### config.mk
export PLATFORM = ihp-sg13g2
export DESIGN_NAME = serial_subtractor
export DESIGN_NICKNAME = d
export VERILOG_FILES = /design/src/rtl/serial_sub_pkg.sv /design/src/rtl/single_bit_full_subtractor.sv /design/src/rtl/serial_subtractor.sv
export SDC_FILE = /design/constraint.sdc
export NUM_CORES = 1
export LEC_CHECK = 0
export ABC_AREA = 0
export BUFFER_PORTS_ARGS = -buffer_cell sg13g2_buf_2
export CORE_MARGIN = 17
export CORE_UTILIZATION = 55
export CTS_BUF_LIST = sg13g2_buf_8
export CTS_CLUSTER_DIAMETER = 200
export DETAILED_ROUTE_END_ITERATION = 8
export PLACE_DENSITY = 0.8
export SETUP_SLACK_MARGIN = 0.1
export SYNTH_ARGS = -nofsm -noshare
export SYNTH_HDL_FRONTEND = slang
export SYNTH_HIERARCHICAL = 1
export SYNTH_SLANG_ARGS = --single-unit
### constraint.sdc
create_clock -name clk -period 2.1 [get_ports clk]
set_input_delay 0.105 -clock clk [delete_from_list [all_inputs] [get_ports clk]]
set_output_delay 0.105 -clock clk [all_outputs]
set_load 0.05 [all_outputs]
### src/rtl/serial_sub_pkg.sv
`default_nettype none
// ============================================================================
// Module   : serial_sub_pkg
// Purpose  : Shared state encoding and defaults for the bit-serial subtractor.
// Revision : 1.0 - initial release
// ============================================================================
package serial_sub_pkg;

    typedef logic [1:0] state_t;

    localparam state_t ST_IDLE = 2'd0;
    localparam state_t ST_RUN  = 2'd1;
    localparam state_t ST_DONE = 2'd2;

    localparam int DEFAULT_WIDTH = 8;

endpackage : serial_sub_pkg
`default_nettype wire

### src/rtl/single_bit_full_subtractor.sv
`default_nettype none
// ============================================================================
// Module   : single_bit_full_subtractor
// Purpose  : Combinational one-bit full subtractor (a - b - bw_in).
// Revision : 1.0 - initial release
// ============================================================================
module single_bit_full_subtractor (
    input  logic a,
    input  logic b,
    input  logic bw_in,
    output logic diff,
    output logic bw_out
);

    assign diff   = a ^ b ^ bw_in;
    assign bw_out = (~a & b) | (~(a ^ b) & bw_in);

endmodule : single_bit_full_subtractor
`default_nettype wire

### src/rtl/serial_subtractor.sv
`default_nettype none
// ============================================================================
// Module   : serial_subtractor
// Purpose  : Bit-serial two's-complement subtractor, diff = a - b, LSB first.
//            Optional signed-overflow output enabled by SERIAL_SUB_OVF_EN.
// Revision : 1.0 - initial release
// ============================================================================
module serial_subtractor
    import serial_sub_pkg::*;
#(
    parameter int WIDTH = DEFAULT_WIDTH
) (
    input  logic             clk,
    input  logic             rst,
    input  logic             start,
    input  logic [WIDTH-1:0] a,
    input  logic [WIDTH-1:0] b,
    output logic [WIDTH-1:0] diff,
    output logic             borrow_out,
    output logic             done,
    output logic             busy
`ifdef SERIAL_SUB_OVF_EN
    ,
    output logic             overflow
`endif
);

    localparam int CNT_W = (WIDTH > 1) ? $clog2(WIDTH) : 1;

    state_t             r_state;
    state_t             w_state_next;
    logic [WIDTH-1:0]   r_a_sh;
    logic [WIDTH-1:0]   r_b_sh;
    logic [WIDTH-1:0]   r_diff;
    logic [WIDTH-1:0]   w_diff_next;
    logic [CNT_W-1:0]   r_count;
    logic               r_borrow;
    logic               r_borrow_out;
    logic               w_bit;
    logic               w_bw;
    logic               w_last;
    logic               w_accept;

    assign w_last   = (r_count == CNT_W'(WIDTH - 1));
    assign w_accept = (r_state == ST_IDLE) && start;

    single_bit_full_subtractor u_fs (
        .a      (r_a_sh[0]),
        .b      (r_b_sh[0]),
        .bw_in  (r_borrow),
        .diff   (w_bit),
        .bw_out (w_bw)
    );

    // Result bits enter at the MSB and move toward the LSB as the word fills.
    generate
        if (WIDTH == 1) begin : g_w1
            assign w_diff_next = w_bit;
        end else begin : g_wn
            assign w_diff_next = {w_bit, r_diff[WIDTH-1:1]};
        end
    endgenerate

    always_ff @(posedge clk) begin
        if (rst) begin
            r_state <= ST_IDLE;
        end else begin
            r_state <= w_state_next;
        end
    end

    always_comb begin
        w_state_next = r_state;
        case (r_state)
            ST_IDLE: if (start)  w_state_next = ST_RUN;
            ST_RUN:  if (w_last) w_state_next = ST_DONE;
            ST_DONE: w_state_next = ST_IDLE;
            default: w_state_next = ST_IDLE;
        endcase
    end

    always_comb begin
        done = (r_state == ST_DONE);
        busy = (r_state != ST_IDLE);
    end

    always_ff @(posedge clk) begin
        if (rst) begin
            r_a_sh       <= '0;
            r_b_sh       <= '0;
            r_diff       <= '0;
            r_count      <= '0;
            r_borrow     <= 1'b0;
            r_borrow_out <= 1'b0;
        end else if (w_accept) begin
            r_a_sh   <= a;
            r_b_sh   <= b;
            r_count  <= '0;
            r_borrow <= 1'b0;
        end else if (r_state == ST_RUN) begin
            r_diff   <= w_diff_next;
            r_a_sh   <= r_a_sh >> 1;
            r_b_sh   <= r_b_sh >> 1;
            r_count  <= r_count + 1'b1;
            r_borrow <= w_bw;
            if (w_last) begin
                r_borrow_out <= w_bw;
            end
        end
    end

    assign diff       = r_diff;
    assign borrow_out = r_borrow_out;

`ifdef SERIAL_SUB_OVF_EN
    logic r_a_msb;
    logic r_b_msb;
    logic r_overflow;

    // On the last RUN edge w_bit is the final result MSB.
    always_ff @(posedge clk) begin
        if (rst) begin
            r_a_msb    <= 1'b0;
            r_b_msb    <= 1'b0;
            r_overflow <= 1'b0;
        end else if (w_accept) begin
            r_a_msb <= a[WIDTH-1];
            r_b_msb <= b[WIDTH-1];
        end else if ((r_state == ST_RUN) && w_last) begin
            r_overflow <= (r_a_msb != r_b_msb) && (w_bit != r_a_msb);
        end
    end

    assign overflow = r_overflow;
`endif

endmodule : serial_subtractor
`default_nettype wire

# After elaboration in Yosys (flattened, before gate mapping)
# Index checks and enable logic that the tools add are counted.
word_totals:
  latch_bits: 0
  wordCells: 36
  rom_bits: 0
  register_bits: 31
  out_inout_bits: 11
  input_bits: 19
  n_memories: 0
  ram_bits: 0
op_classes:
  muxes: 7
  order_cmp: 0
  mul: 0
  div: 0
  eq_ne: 5
  add_sub_neg: 1
  reduce_logical: 8
  bitwise: 8
  n_shift: 0
op_table:
  columns: ["operator", "n"]
  rows:
  - ["8-bit 2-to-1 mux", 4]
  - ["2-bit 2-to-1 mux", 2]
  - ["2-bit inequality test (second input constant)", 2]
  - ["2-bit case mux with 2 select lines", 1]
  - ["2-bit AND reduction", 2]
  - ["2-bit nonzero test", 2]
  - ["3-bit by 1-bit adder with 3-bit output (second input constant)", 1]
  - ["3-bit equality test (second input constant)", 1]
  - ["1-bit inverter", 3]
  - ["3-bit AND reduction", 1]
  - ["1-bit bitwise AND", 2]
  - ["2-bit by 1-bit equality test with 1-bit output (second input constant)", 1]
  - ["2-bit equality test (second input constant)", 1]
  - ["2-bit logical NOT", 1]
  - ["2-bit OR reduction", 1]
  - ["1-bit bitwise XOR", 2]
  - ["1-bit logical AND", 1]
  - ["1-bit bitwise OR", 1]

# Logic depth before layout (Yosys ltp)
# Gate-level depths: netlist of run 1.
depth:
  depth_word: 4
  ltp_mapped: 6
  depth_no_buf: 5

# Cells and area by module
# Netlist of run 1, hierarchy kept.
by_module_without_submodules:
  columns: ["module", "seq_area_each_um2", "cells_each", "n_inst", "area_each_um2"]
  rows:
  - ["serial_subtractor", 1518.7, 161, 1, 2770.6]
  - ["single_bit_full_subtractor", 0.0, 5, 1, 52.6]

# Least setup slack after synthesis of run 1
# Ideal clock, no wire load.
synth_path:
  kind: "register to register"
  start: "register r_state[1]"
  end: "register r_borrow_out, in the netlist borrow_out"
  setup_time_ns: 0.124
  setup_slack_ns: 1.221
  required_ns: 1.976
  path_buffers: 1
  t_arrival_ns: 0.755
  synth_period_minus_slack_ns: 0.879
  path_stages_with_launch: 6
  path_cell_list: "dfrbpq_1 > nand2b_2 > buf_8 > or2_1 > mux2_1 > nor2b_1"
synth_via:
  elab_chain_cells: 4
  elab_cells_between_ends: 5
  classes_between: "eq/ne (1); bitwise (1); reduce/logical (3)"
synth_lines:
  columns: ["item", "line", "text"]
  rows:
  - ["start: declaration", "serial_subtractor.sv:30", "state_t r_state;"]
  - ["start signal: assignment", "serial_subtractor.sv:68", "r_state <= w_state_next;"]
  - ["2-bit logical NOT", "serial_subtractor.sv:45", "assign w_accept = (r_state == ST_IDLE) && start;"]
  - ["1-bit logical AND", "serial_subtractor.sv:45", null]
  - ["1-bit inverter (no line)", null, null]
  - ["3-bit AND reduction (no line) (*)", null, null]
  - ["end signal: assignment", "serial_subtractor.sv:107", "r_borrow_out <= w_bw;"]
  - ["end: declaration", "serial_subtractor.sv:38", "logic r_borrow_out;"]
# Every way passes the cells marked *; elsewhere a longest branch is shown, timed or not.
# A chain may end at the register's enable or synchronous reset.

# Worst setup path in the final report of run 1
layout_path:
  start: "register r_state[1]"
  end: "register r_b_sh[6]"
layout_via:
  elab_chain_cells: 3
  elab_cells_between_ends: 5
  classes_between: "eq/ne (1); mux (1); reduce/logical (3)"
layout_lines:
  columns: ["item", "line", "text"]
  rows:
  - ["2-bit logical NOT", "serial_subtractor.sv:45", null]
  - ["1-bit logical AND", "serial_subtractor.sv:45", null]
  - ["8-bit 2-to-1 mux or 2-bit nonzero test (tied branches)", null, null]
  - ["end signal: assignment", "serial_subtractor.sv:103", "r_b_sh <= r_b_sh >> 1;"]
  - ["end: declaration", "serial_subtractor.sv:33", "logic [WIDTH-1:0] r_b_sh;"]
# Several ways; a longest one is shown, not always the timed one.

==> results of run 1 <==
[power breakdown]
| group | internal [W] | total [W] | switching [W] |
|---|---|---|---|
| clock network | 0.000315 | 0.000478 | 0.000163 |
| registers | 0.000838 | 0.000852 | 0.0000141 |
| logic | 0.0000376 | 0.000102 | 0.0000640 |
| total | 0.00119 | 0.00143 | 0.000241 |
[final cells by class]
class                   count  area (um2)  area share [%]
repair buffers             43         365            10.6
clock inverters             1        5.44           0.158
multi-input cells         110        1040            30.2
inverters                  13        70.8            2.06
tie cells                  31         225            6.55
clock buffers               9         212            6.18
flip-flops and latches     31        1520            44.2
[cell usage after synthesis, types with 2 or more instances]
library cell,n,share of area [%]
nand2_1,33,8.5
dfrbpq_1,31,54
a21oi_1,27,8.7
inv_1,13,2.5
a221oi_1,11,5.7
nor2_1,10,2.6
buf_8,4,3.3
nand3_1,4,1.3
nor2b_1,4,1.3
and2_1,3,0.96
buf_1,3,0.77
buf_2,3,0.96
nor3_1,3,0.96
xnor2_1,3,1.5
nor4_1,2,0.77
o21ai_1,2,0.64
xor2_1,2,1.0
[flip-flops by register name, indices dropped and copies added (netlist names)]
name,flops
r_b_sh,8
r_a_sh,8
r_borrow,1
borrow_out,1
r_count,3
r_state,2
diff,8
[placed cells by master, fill, tap and decap left out, types with 9 or more instances in the layout]
| master | instances |
|---|---|
| a221oi_1 | 11 |
| dfrbpq_1 | 31 |
| buf_1 | 14 |
| buf_8 | 9 |
| a21oi_1 | 27 |
| tiehi | 31 |
| nand2_1 | 33 |
| buf_2 | 29 |
| nor2_1 | 10 |
| inv_1 | 14 |
[cell families after synthesis]
| family | count (synthesis) | synth area share, % |
|---|---|---|
| buffers and inverters | 24 | 9.19 |
| AO/OA/AOI/OAI | 40 | 15.0 |
| other | 1 | 0.257 |
| multiplexers | 1 | 0.643 |
| flip-flops | 31 | 53.8 |
| AND/OR/NAND/NOR | 64 | 18.6 |
| XOR/XNOR | 5 | 2.57 |
[routing by layer]
layer	vias to the layer above	part of all wire, %	routed length (um)	track usage [%]
Metal2	542	56	2590	16.0
Metal5	-	0.13	6	0
Metal4	4	1.9	89	0
Metal1	696	-	-	-
Metal3	30	42	1950	9.83
[final timing paths]
path                                          endpoint  slack (ns)  cells after the start
worst max-delay path            r_b_sh[6]$_SDFFE_PP0P_        0.88                      6
worst min-delay path            r_a_sh[7]$_SDFFE_PP0P_        0.11                      2
worst max register to register  r_b_sh[6]$_SDFFE_PP0P_        0.88                      6
worst min register to register  r_a_sh[5]$_SDFFE_PP0P_        0.30                      2
[metrics by stage]
| step | hold slack, ns | util, % | worst slack, ns | total power [W] | cell area [um2] |
|---|---|---|---|---|---|
| global route | 0.109 | 71.1 | 0.777 | 0.00148 | 3430 |
| detailed placement | 0.282 | 66.6 | 0.896 | 0.000959 | 3220 |
| CTS | 0.104 | 71.1 | 0.877 | 0.00144 | 3430 |
| floorplan | 0.211 | - | 1.22 | 0.000940 | 3040 |
| finish | 0.108 | 71.1 | 0.878 | 0.00143 | 3430 |
| global placement | 0.274 | 66.6 | 0.971 | 0.000954 | 3220 |
==> results.ini, run 1 <==
[critical_path]
slowest_stage = dfrbpq_1
cp.arrival_ns = 1.24
critPathMaxStageDelay_ns = 0.24
critPathMaxFanout = 8
crit_chain = nor2_2 > and2_1 > buf_1 > buf_1 > a21oi_1 > a221oi_1
cp.required_ns = 2.12
crit_type = reg2reg
critPathLaunch = r_state[1]$_SDFFE_PP0P_
cp-end-kind = flip-flop
critPathLaunchType = flip-flop
path_buf_inv = 2
crit_family = buffers and inverters
reg2reg_from = r_state[1]$_SDFFE_PP0P_
cp_common_cell = buf_1

[logic_synthesis]
synth.avg_cell_area_um2 = 17.0
synth_cell_type_count = 25
ys_seq_area_share_pct = 53.8
synth_ff_type = dfrbpq_1
synthesis.area_mm2 = 0.00282
ys_warn_count = 4
ys_ff_latch = 31
synthCells = 166

[global_route]
grt_pass1_vias = 1292
grt_max_degree = 9
antenna_found_initial = 0
grt_first_pass_wirelength_um = 7550
grt_overflow = 0
grtUsageTotal_pct = 6.27

[drt]
viasPerCell = 5.34
drc = 0
initialDrtViolationCount = 79
wl_per_cell_um = 19.5
num_vias = 1272
antenna_left = 0
drt_pass1_iterations = 4
drt-total-wl_um = 4630

[timing]
tns_ns = 0
skew_ns = 0.00250
slew_headroom_pct = 93.2
setup_viol = 0
fin_crit_ns = 1.22
fmax_ghz = 0.818
rsz0062_at_grt = false
worst_slew_pin_slew_ns = 0.169
period_share_pct = 58.2
slew_violations = 0
hold_viol = 0
drv_fanout = 0

[cts]
clock_path_buffers = 2
ctsHoldBuffers = 0
worstSkewPairLatency_ns = 0.16
cts_root_buffer = buf_8
htree_levels = 3
tritoncts = built
cts_resized = 0
numCtsBuffers = 9
cts.sinks = 31
cts_setup_buffers = 0
path_clk_slew_ns = 0.03

[cells_and_area]
stdcell_count = 238
drive_gt1_share_pct = 17.6
area_growth_pct = 21.7
fill_cells = 238
nets = 258
diodes = 0

[outcome]
outcome = complete, no violations

[run]
maxCapViolCount = 0

[floorplanning]
placeableCoreArea_mm2 = 0.00483
initial_core_util_pct = 58.4
dieHeight_um = 106
die_w_um = 106
dieArea_mm2 = 0.0112
io_pins = 30
rows = 18
nWellTaps = 0

[worst_hold_path]
min_from = rst
worstHoldPathType = in2reg

[place]
gp_congestion = 0.473
hpwl_um = 3650
dp_cells = 228
io_buffers = 29

[pwr]
vdd_drop_max_v = 0.00332
p_leak_nw = 104
pwr_density_cell_mw_per_mm2 = 417

Note: power is estimated with default switching activity, not from simulation.
==> inputs of run 2 (changes only) <==
--- a/config.mk
+++ b/config.mk
@@ -5,14 +5,14 @@
 export SDC_FILE = /design/constraint.sdc
 export NUM_CORES = 1
 export LEC_CHECK = 0
-export ABC_AREA = 0
+export ABC_AREA = 1
 export BUFFER_PORTS_ARGS = -buffer_cell sg13g2_buf_2
 export CORE_MARGIN = 17
 export CORE_UTILIZATION = 55
 export CTS_BUF_LIST = sg13g2_buf_8
 export CTS_CLUSTER_DIAMETER = 200
 export DETAILED_ROUTE_END_ITERATION = 8
-export PLACE_DENSITY = 0.8
+export PLACE_DENSITY = 0.79
 export SETUP_SLACK_MARGIN = 0.1
 export SYNTH_ARGS = -nofsm -noshare
 export SYNTH_HDL_FRONTEND = slang
==> constraint.sdc (replaced) <==
create_clock -name clk -period 1.25 [get_ports clk]
set_input_delay 0.0625 -clock clk [delete_from_list [all_inputs] [get_ports clk]]
set_output_delay 0.0625 -clock clk [all_outputs]
set_load 0.05 [all_outputs]
==> run 2 against run 1 <==
  * Critical path depth down 1
  * Routed wire length up 6.2%
  * Global-route usage down 0.14 points
  * Total power up 75%
  * Synthesized cell count up 30%
  * First-iteration DRC count unchanged
  * Combinational power up 150%
  * Via count up 13%
  * Clock skew down 0.0012 ns
  * Largest cell class unchanged
  * Non-clock buffer count up 3
  * Synthesized area up 10%
  * Die area up 6.8%
  * Critical path type unchanged
  * Critical endpoint is now r_a_sh[2]$_SDFFE_PP0P_
==> results.ini, run 2 <==
[outcome]
outcome = complete, no violations

[drt]
drt-total-wl_um = 4920
initialDrtViolationCount = 79
dr_wl_metal3_um = 2140
viasPerCell = 4.96
drt_pass1_iterations = 4
num_vias = 1432
drc = 0
top_layer = Metal4
antenna_left = 0
wl_metal2_um = 2730
wl_per_cell_um = 17.0
route.metal4.wl_um = 50

[global_route]
grt_max_degree = 9
antenna_found_initial = 0
grtUsageTotal_pct = 6.13
grt_pass1_vias = 1509
grt_first_pass_wirelength_um = 8450
grt_overflow = 0

[logic_synthesis]
synth.avg_cell_area_um2 = 14.5
synth_top_area_cell = dfrbpq_1
synthCells = 215
ys_seq_area_share_pct = 48.9
ys_warn_count = 4
synth_top_area_share_pct = 48.9
synth_cell_type_count = 18
synth_most_common_cell = nand2_1
synthesis.area_mm2 = 0.00311
synth_ff_type = dfrbpq_1
ys_ff_latch = 31
synth_commonest_cells = nand2_1 (44), dfrbpq_1 (31), nand3_1 (29)
synth.area.top_cells = dfrbpq_1 (49%), nand2_1 (10%), nand3_1 (8.5%), inv_1 (4.9%), a21oi_2 (4.7%)

[timing]
fmax_ghz = 0.971
fin_crit_ns = 1.03
whs_ns = 0.0721
rsz0062_at_grt = false
slew_violations = 0
tns_ns = 0
worst_slew_pin_slew_ns = 0.257
setup_viol = 0
setup_slack_ns = 0.220
slew_headroom_pct = 89.8
period_share_pct = 82.4
drv_fanout = 0
skew_ns = 0.00133
hold_viol = 0

[cts]
numCtsBuffers = 9
path_clk_slew_ns = 0.02
tritoncts = built
cts.sinks = 31
cts_root_buffer = buf_8
htree_levels = 3
worstSkewPairLatency_ns = 0.16
clock_path_buffers = 2

[cells_and_area]
multi_input_area_mm2 = 0.00126
area_growth_pct = 21.5
nets = 309
drive_gt1_share_pct = 23.2
final_common_cell = nand2_1
fin_util_pct = 70.2
fill_cells = 269
layout_common_cells = nand2_1 (44), dfrbpq_1 (31), tiehi (31), buf_2 (31)
diodes = 0
regArea_mm2 = 0.00152

[floorplanning]
rows = 19
die_w_um = 109
dieArea_mm2 = 0.0119
placeableCoreArea_mm2 = 0.00538
io_pins = 30
initial_core_util_pct = 57.8
dieHeight_um = 109
nWellTaps = 0

[pwr]
p_leak_nw = 119
pwr_density_cell_mw_per_mm2 = 662
vdd_drop_max_v = 0.00298

[critical_path]
cp.arrival_ns = 1.06
critPathMaxFanout = 8
slowest_stage = buf_1
cp-end-kind = flip-flop
critPathMaxStageDelay_ns = 0.28
crit_chain = inv_1 > o21ai_1 > buf_1 > nand2_2 > a21oi_2
cp.required_ns = 1.28
r2r_cells = 5
crit_type = reg2reg
critPathLaunchType = flip-flop

[run]
maxCapViolCount = 0

[place]
gp_congestion = 0.484
hpwl_um = 3900
io_buffers = 29
dp_worst_setup_slack_ns = 0.218

[worst_hold_path]
worstHoldPathType = in2reg
hold_path_depth = 2

==> run 2: cell count changes after synthesis, moves of 3 or more <==
cell / before / now
nand3_1: 4 / 29
inv_1: 13 / 28
nand2_2: 0 / 13
a21oi_1: 27 / 15
a221oi_1: 11 / 0
nand2_1: 33 / 44
a21oi_2: 0 / 10
o21ai_1: 2 / 9
and2_1: 3 / 0
buf_4: 0 / 3
nor2_1: 10 / 13
xnor2_1: 3 / 0
==> run 2: cells by family after synthesis <==
logic type | after synthesis | share of synthesized area, %
compound gates | 34 | 11.7
buf+inv | 42 | 10.5
flops | 31 | 48.9
other cells | 1 | 0.234
simple gates | 107 | 28.7
==> run 2: final timing paths <==
| path | startpoint | slack, ns | endpoint |
|---|---|---|---|
| max | r_state[1]$_SDFFE_PP0P_ | 0.22 | r_a_sh[2]$_SDFFE_PP0P_ |
| max reg2reg | r_state[1]$_SDFFE_PP0P_ | 0.22 | r_a_sh[2]$_SDFFE_PP0P_ |
| min | rst | 0.07 | r_a_sh[0]$_SDFFE_PP0P_ |
| min reg2reg | diff[5]$_SDFFE_PP0P_ | 0.30 | diff[4]$_SDFFE_PP0P_ |
==> run 2: cell type report <==
| class | instances | share of cell area (%) |
|---|---|---|
| multi-input combinational | 141 | 33.3 |
| clock buffer | 9 | 5.62 |
| timing repair buffer | 46 | 10.3 |
| clock inverter | 1 | 0.144 |
| inverter | 30 | 4.42 |
| tie | 31 | 5.96 |
| sequential | 31 | 40.2 |
==> run 2: routing by layer <==
layer,GRT usage (%),vias up
Metal4,0,0
Metal1,-,823
Metal2,15.8,590
Metal5,0,-
Metal3,9.57,19
==> run 2: critical path, delay by kind of cell, from the launching register on <==
kind | cells | cell delay (ns)
buf+inv | 2 | 0.40
flops | 1 | 0.20
compound gates | 2 | 0.19
simple gates | 1 | 0.10
==> run 2: stage by stage <==
stage / std cells / power, W / instance area [um2]
6_report: 289 / 0.00250 / 3780
5_1_grt: 289 / 0.00260 / 3780
4_1_cts: 289 / 0.00252 / 3770
3_5_place_dp: 279 / 0.00172 / 3560
3_3_place_gp: 279 / 0.00171 / 3560
2_1_floorplan: 245 / 0.00165 / 3330
==> run 2: repair_timing <==
item | in CTS | in global routing
gates resized for setup | 0 | 1
hold buffers | 0 | 0
setup buffers | 0 | 0
setup endpoints to repair | 0 | 4
==> run 2: where the power goes <==
group          internal [W]  switching [W]
registers           0.00142      0.0000295
clock network      0.000529       0.000263
logic             0.0000884       0.000165
total               0.00204       0.000458
==> inputs of run 3 (changes only) <==
==> constraint.sdc (replaced) <==
create_clock -name clk -period 1.1 [get_ports clk]
set_input_delay 0.055 -clock clk [delete_from_list [all_inputs] [get_ports clk]]
set_output_delay 0.055 -clock clk [all_outputs]
set_load 0.05 [all_outputs]
==> run 3 against run 2 <==
  * Flip-flop and latch count unchanged
  * Count of clock-buffer cells in the layout did not move
  * Combinational power grew 16%
  * Routed wire length down 0.49%
  * Sequential power is 14% higher
  * Total power rose by 14%
  * Clock power rose by 13%
  * Non-clock buffer count up 4
  * Register-to-register slack got worse by 0.02 ns
  * Critical path depth up 1
  * Maximum frequency grew 14%
  * Global-route usage hardly changed
==> results.ini, run 3 (synthesized netlist as in run 2, its figures left out) <==
[global_route]
grt_max_degree = 9
top_usage_layer = Metal2
use_metal2_pct = 16.6
grt_pass1_vias = 1460
antenna_found_initial = 0
gr-usage-metal4_pct = 0
grtUsageTotal_pct = 6.14
grt_overflow = 0
grt_first_pass_wirelength_um = 8270
gr-usage-metal3_pct = 9.03

[cells_and_area]
final_common_cell = nand2_1
area_growth_pct = 22.7
design_area_mm2 = 0.00381
drive_gt1_share_pct = 23.2
layout_common_cells = nand2_1 (44), dfrbpq_1 (31), tiehi (31), buf_2 (31)
nets = 313
diodes = 0

[drt]
wl_per_cell_um = 16.7
drc = 0
drt-total-wl_um = 4890
initialDrtViolationCount = 75
viasPerCell = 4.90
drt_pass1_iterations = 4
num_vias = 1437
antenna_left = 0

[pwr]
p_clk_share_pct = 31.6
internal-power_w = 0.00232
power_w = 0.00284
pwr-share-seq_pct = 58.1
p_sw_w = 0.000520
pwr_density_cell_mw_per_mm2 = 745
p_sw_share_pct = 18.3
vdd_drop_max_v = 0.0110
p_leak_nw = 115
comb_power_share_pct = 10.4

[cts]
clock_path_buffers = 2
numCtsBuffers = 9
worstSkewPairLatency_ns = 0.17
cts_root_buffer = buf_8
cts.sinks = 31
path_clk_slew_ns = 0.02
tritoncts = built
htree_levels = 3
ctsHoldBuffers = 0

[timing]
tns_ns = 0
fmax_ghz = 1.11
setup_viol = 0
worst_slew_pin_slew_ns = 0.210
rsz0062_at_grt = false
slew_headroom_pct = 91.6
setup_slack_ns = 0.198
slew_violations = 0
period_share_pct = 82.0
skew_ns = 0.00276
fin_crit_ns = 0.902
hold_viol = 0
drv_fanout = 0

[worst_hold_path]
worstHoldPathType = in2reg

[place]
hpwl_um = 3840
dp_worst_setup_slack_ns = 0.142
place_area_mm2 = 0.00359
gp_congestion = 0.485
io_buffers = 29

[critical_path]
cp.arrival_ns = 0.94
critPathLaunchType = flip-flop
critPathMaxFanout = 8
cp.required_ns = 1.14
crit_type = reg2reg
cp-end-kind = flip-flop

[floorplanning]
nWellTaps = 0
die_w_um = 109
dieArea_mm2 = 0.0119
placeableCoreArea_mm2 = 0.00538
initial_core_util_pct = 57.8
dieHeight_um = 109
io_pins = 30
rows = 19

[outcome]
outcome = complete, no violations

[run]
maxCapViolCount = 0

-- run 3: cell count changes in the layout (fill, tap and decap cells not counted) --
cell   change
buf_4      +1
buf_1      +3
-- run 3: power by group through the flow --
stage / Clock [W] / Sequential, W / Combinational [W]
after floorplan: 0 / 0.00169 / 0.000188
after global placement: 0 / 0.00166 / 0.000286
after detailed placement: 0 / 0.00166 / 0.000292
after CTS: 0.000914 / 0.00165 / 0.000294
after global routing: 0.000971 / 0.00166 / 0.000330
final: 0.000898 / 0.00165 / 0.000295
-- run 3: area by class of cell --
type | count | area, um2
tie cells | 31 | 225
multi-input cells | 141 | 1260
flip-flops and latches | 31 | 1520
inverters | 30 | 167
clock inverters | 1 | 5.44
clock buffers | 9 | 212
fillers | 278 | 1560
repair buffers | 50 | 426
-- run 3: critical path, stage by stage (launching register included) --
cell and delay (ns):
dfrbpq_1 0.22, inv_1 0.06, nor2_2 0.10, buf_1 0.11, buf_2 0.13, buf_1 0.10, a21oi_1 0.06
-- run 3: metal layers --
layer | part of all wire, % | routed length, um
Metal2 | 57 | 2780
Metal3 | 41 | 2030
Metal4 | 1.7 | 81
Metal5 | 0 | 0
-- run 3: stage by stage --
stage | std cells | hold WS [ns] | util [%]
after floorplan | 245 | 0.170 | -
after global placement | 282 | 0.235 | 66.7
after detailed placement | 282 | 0.227 | 66.7
after CTS | 292 | 0.0526 | 70.7
after global routing | 293 | 0.0538 | 70.9
final | 293 | 0.0550 | 70.9
-- run 3: what timing repair did --
action / in CTS / in global routing
endpoints found under the setup margin: 0 / 12
resized for setup: 0 / 1
setup buffers: 0 / 1
hold endpoints to repair: 0 / 0
-- run 3: worst paths after layout --
kind | startpoint | endpoint | slack [ns] | depth (start not counted)
max | r_state[0]$_SDFFE_PP0P_ | diff[7]$_SDFFE_PP0P_ | 0.20 | 6
min | rst | r_a_sh[1]$_SDFFE_PP0P_ | 0.06 | 2
max reg2reg | r_state[0]$_SDFFE_PP0P_ | diff[7]$_SDFFE_PP0P_ | 0.20 | 6
min reg2reg | diff[1]$_SDFFE_PP0P_ | diff[0]$_SDFFE_PP0P_ | 0.30 | 2
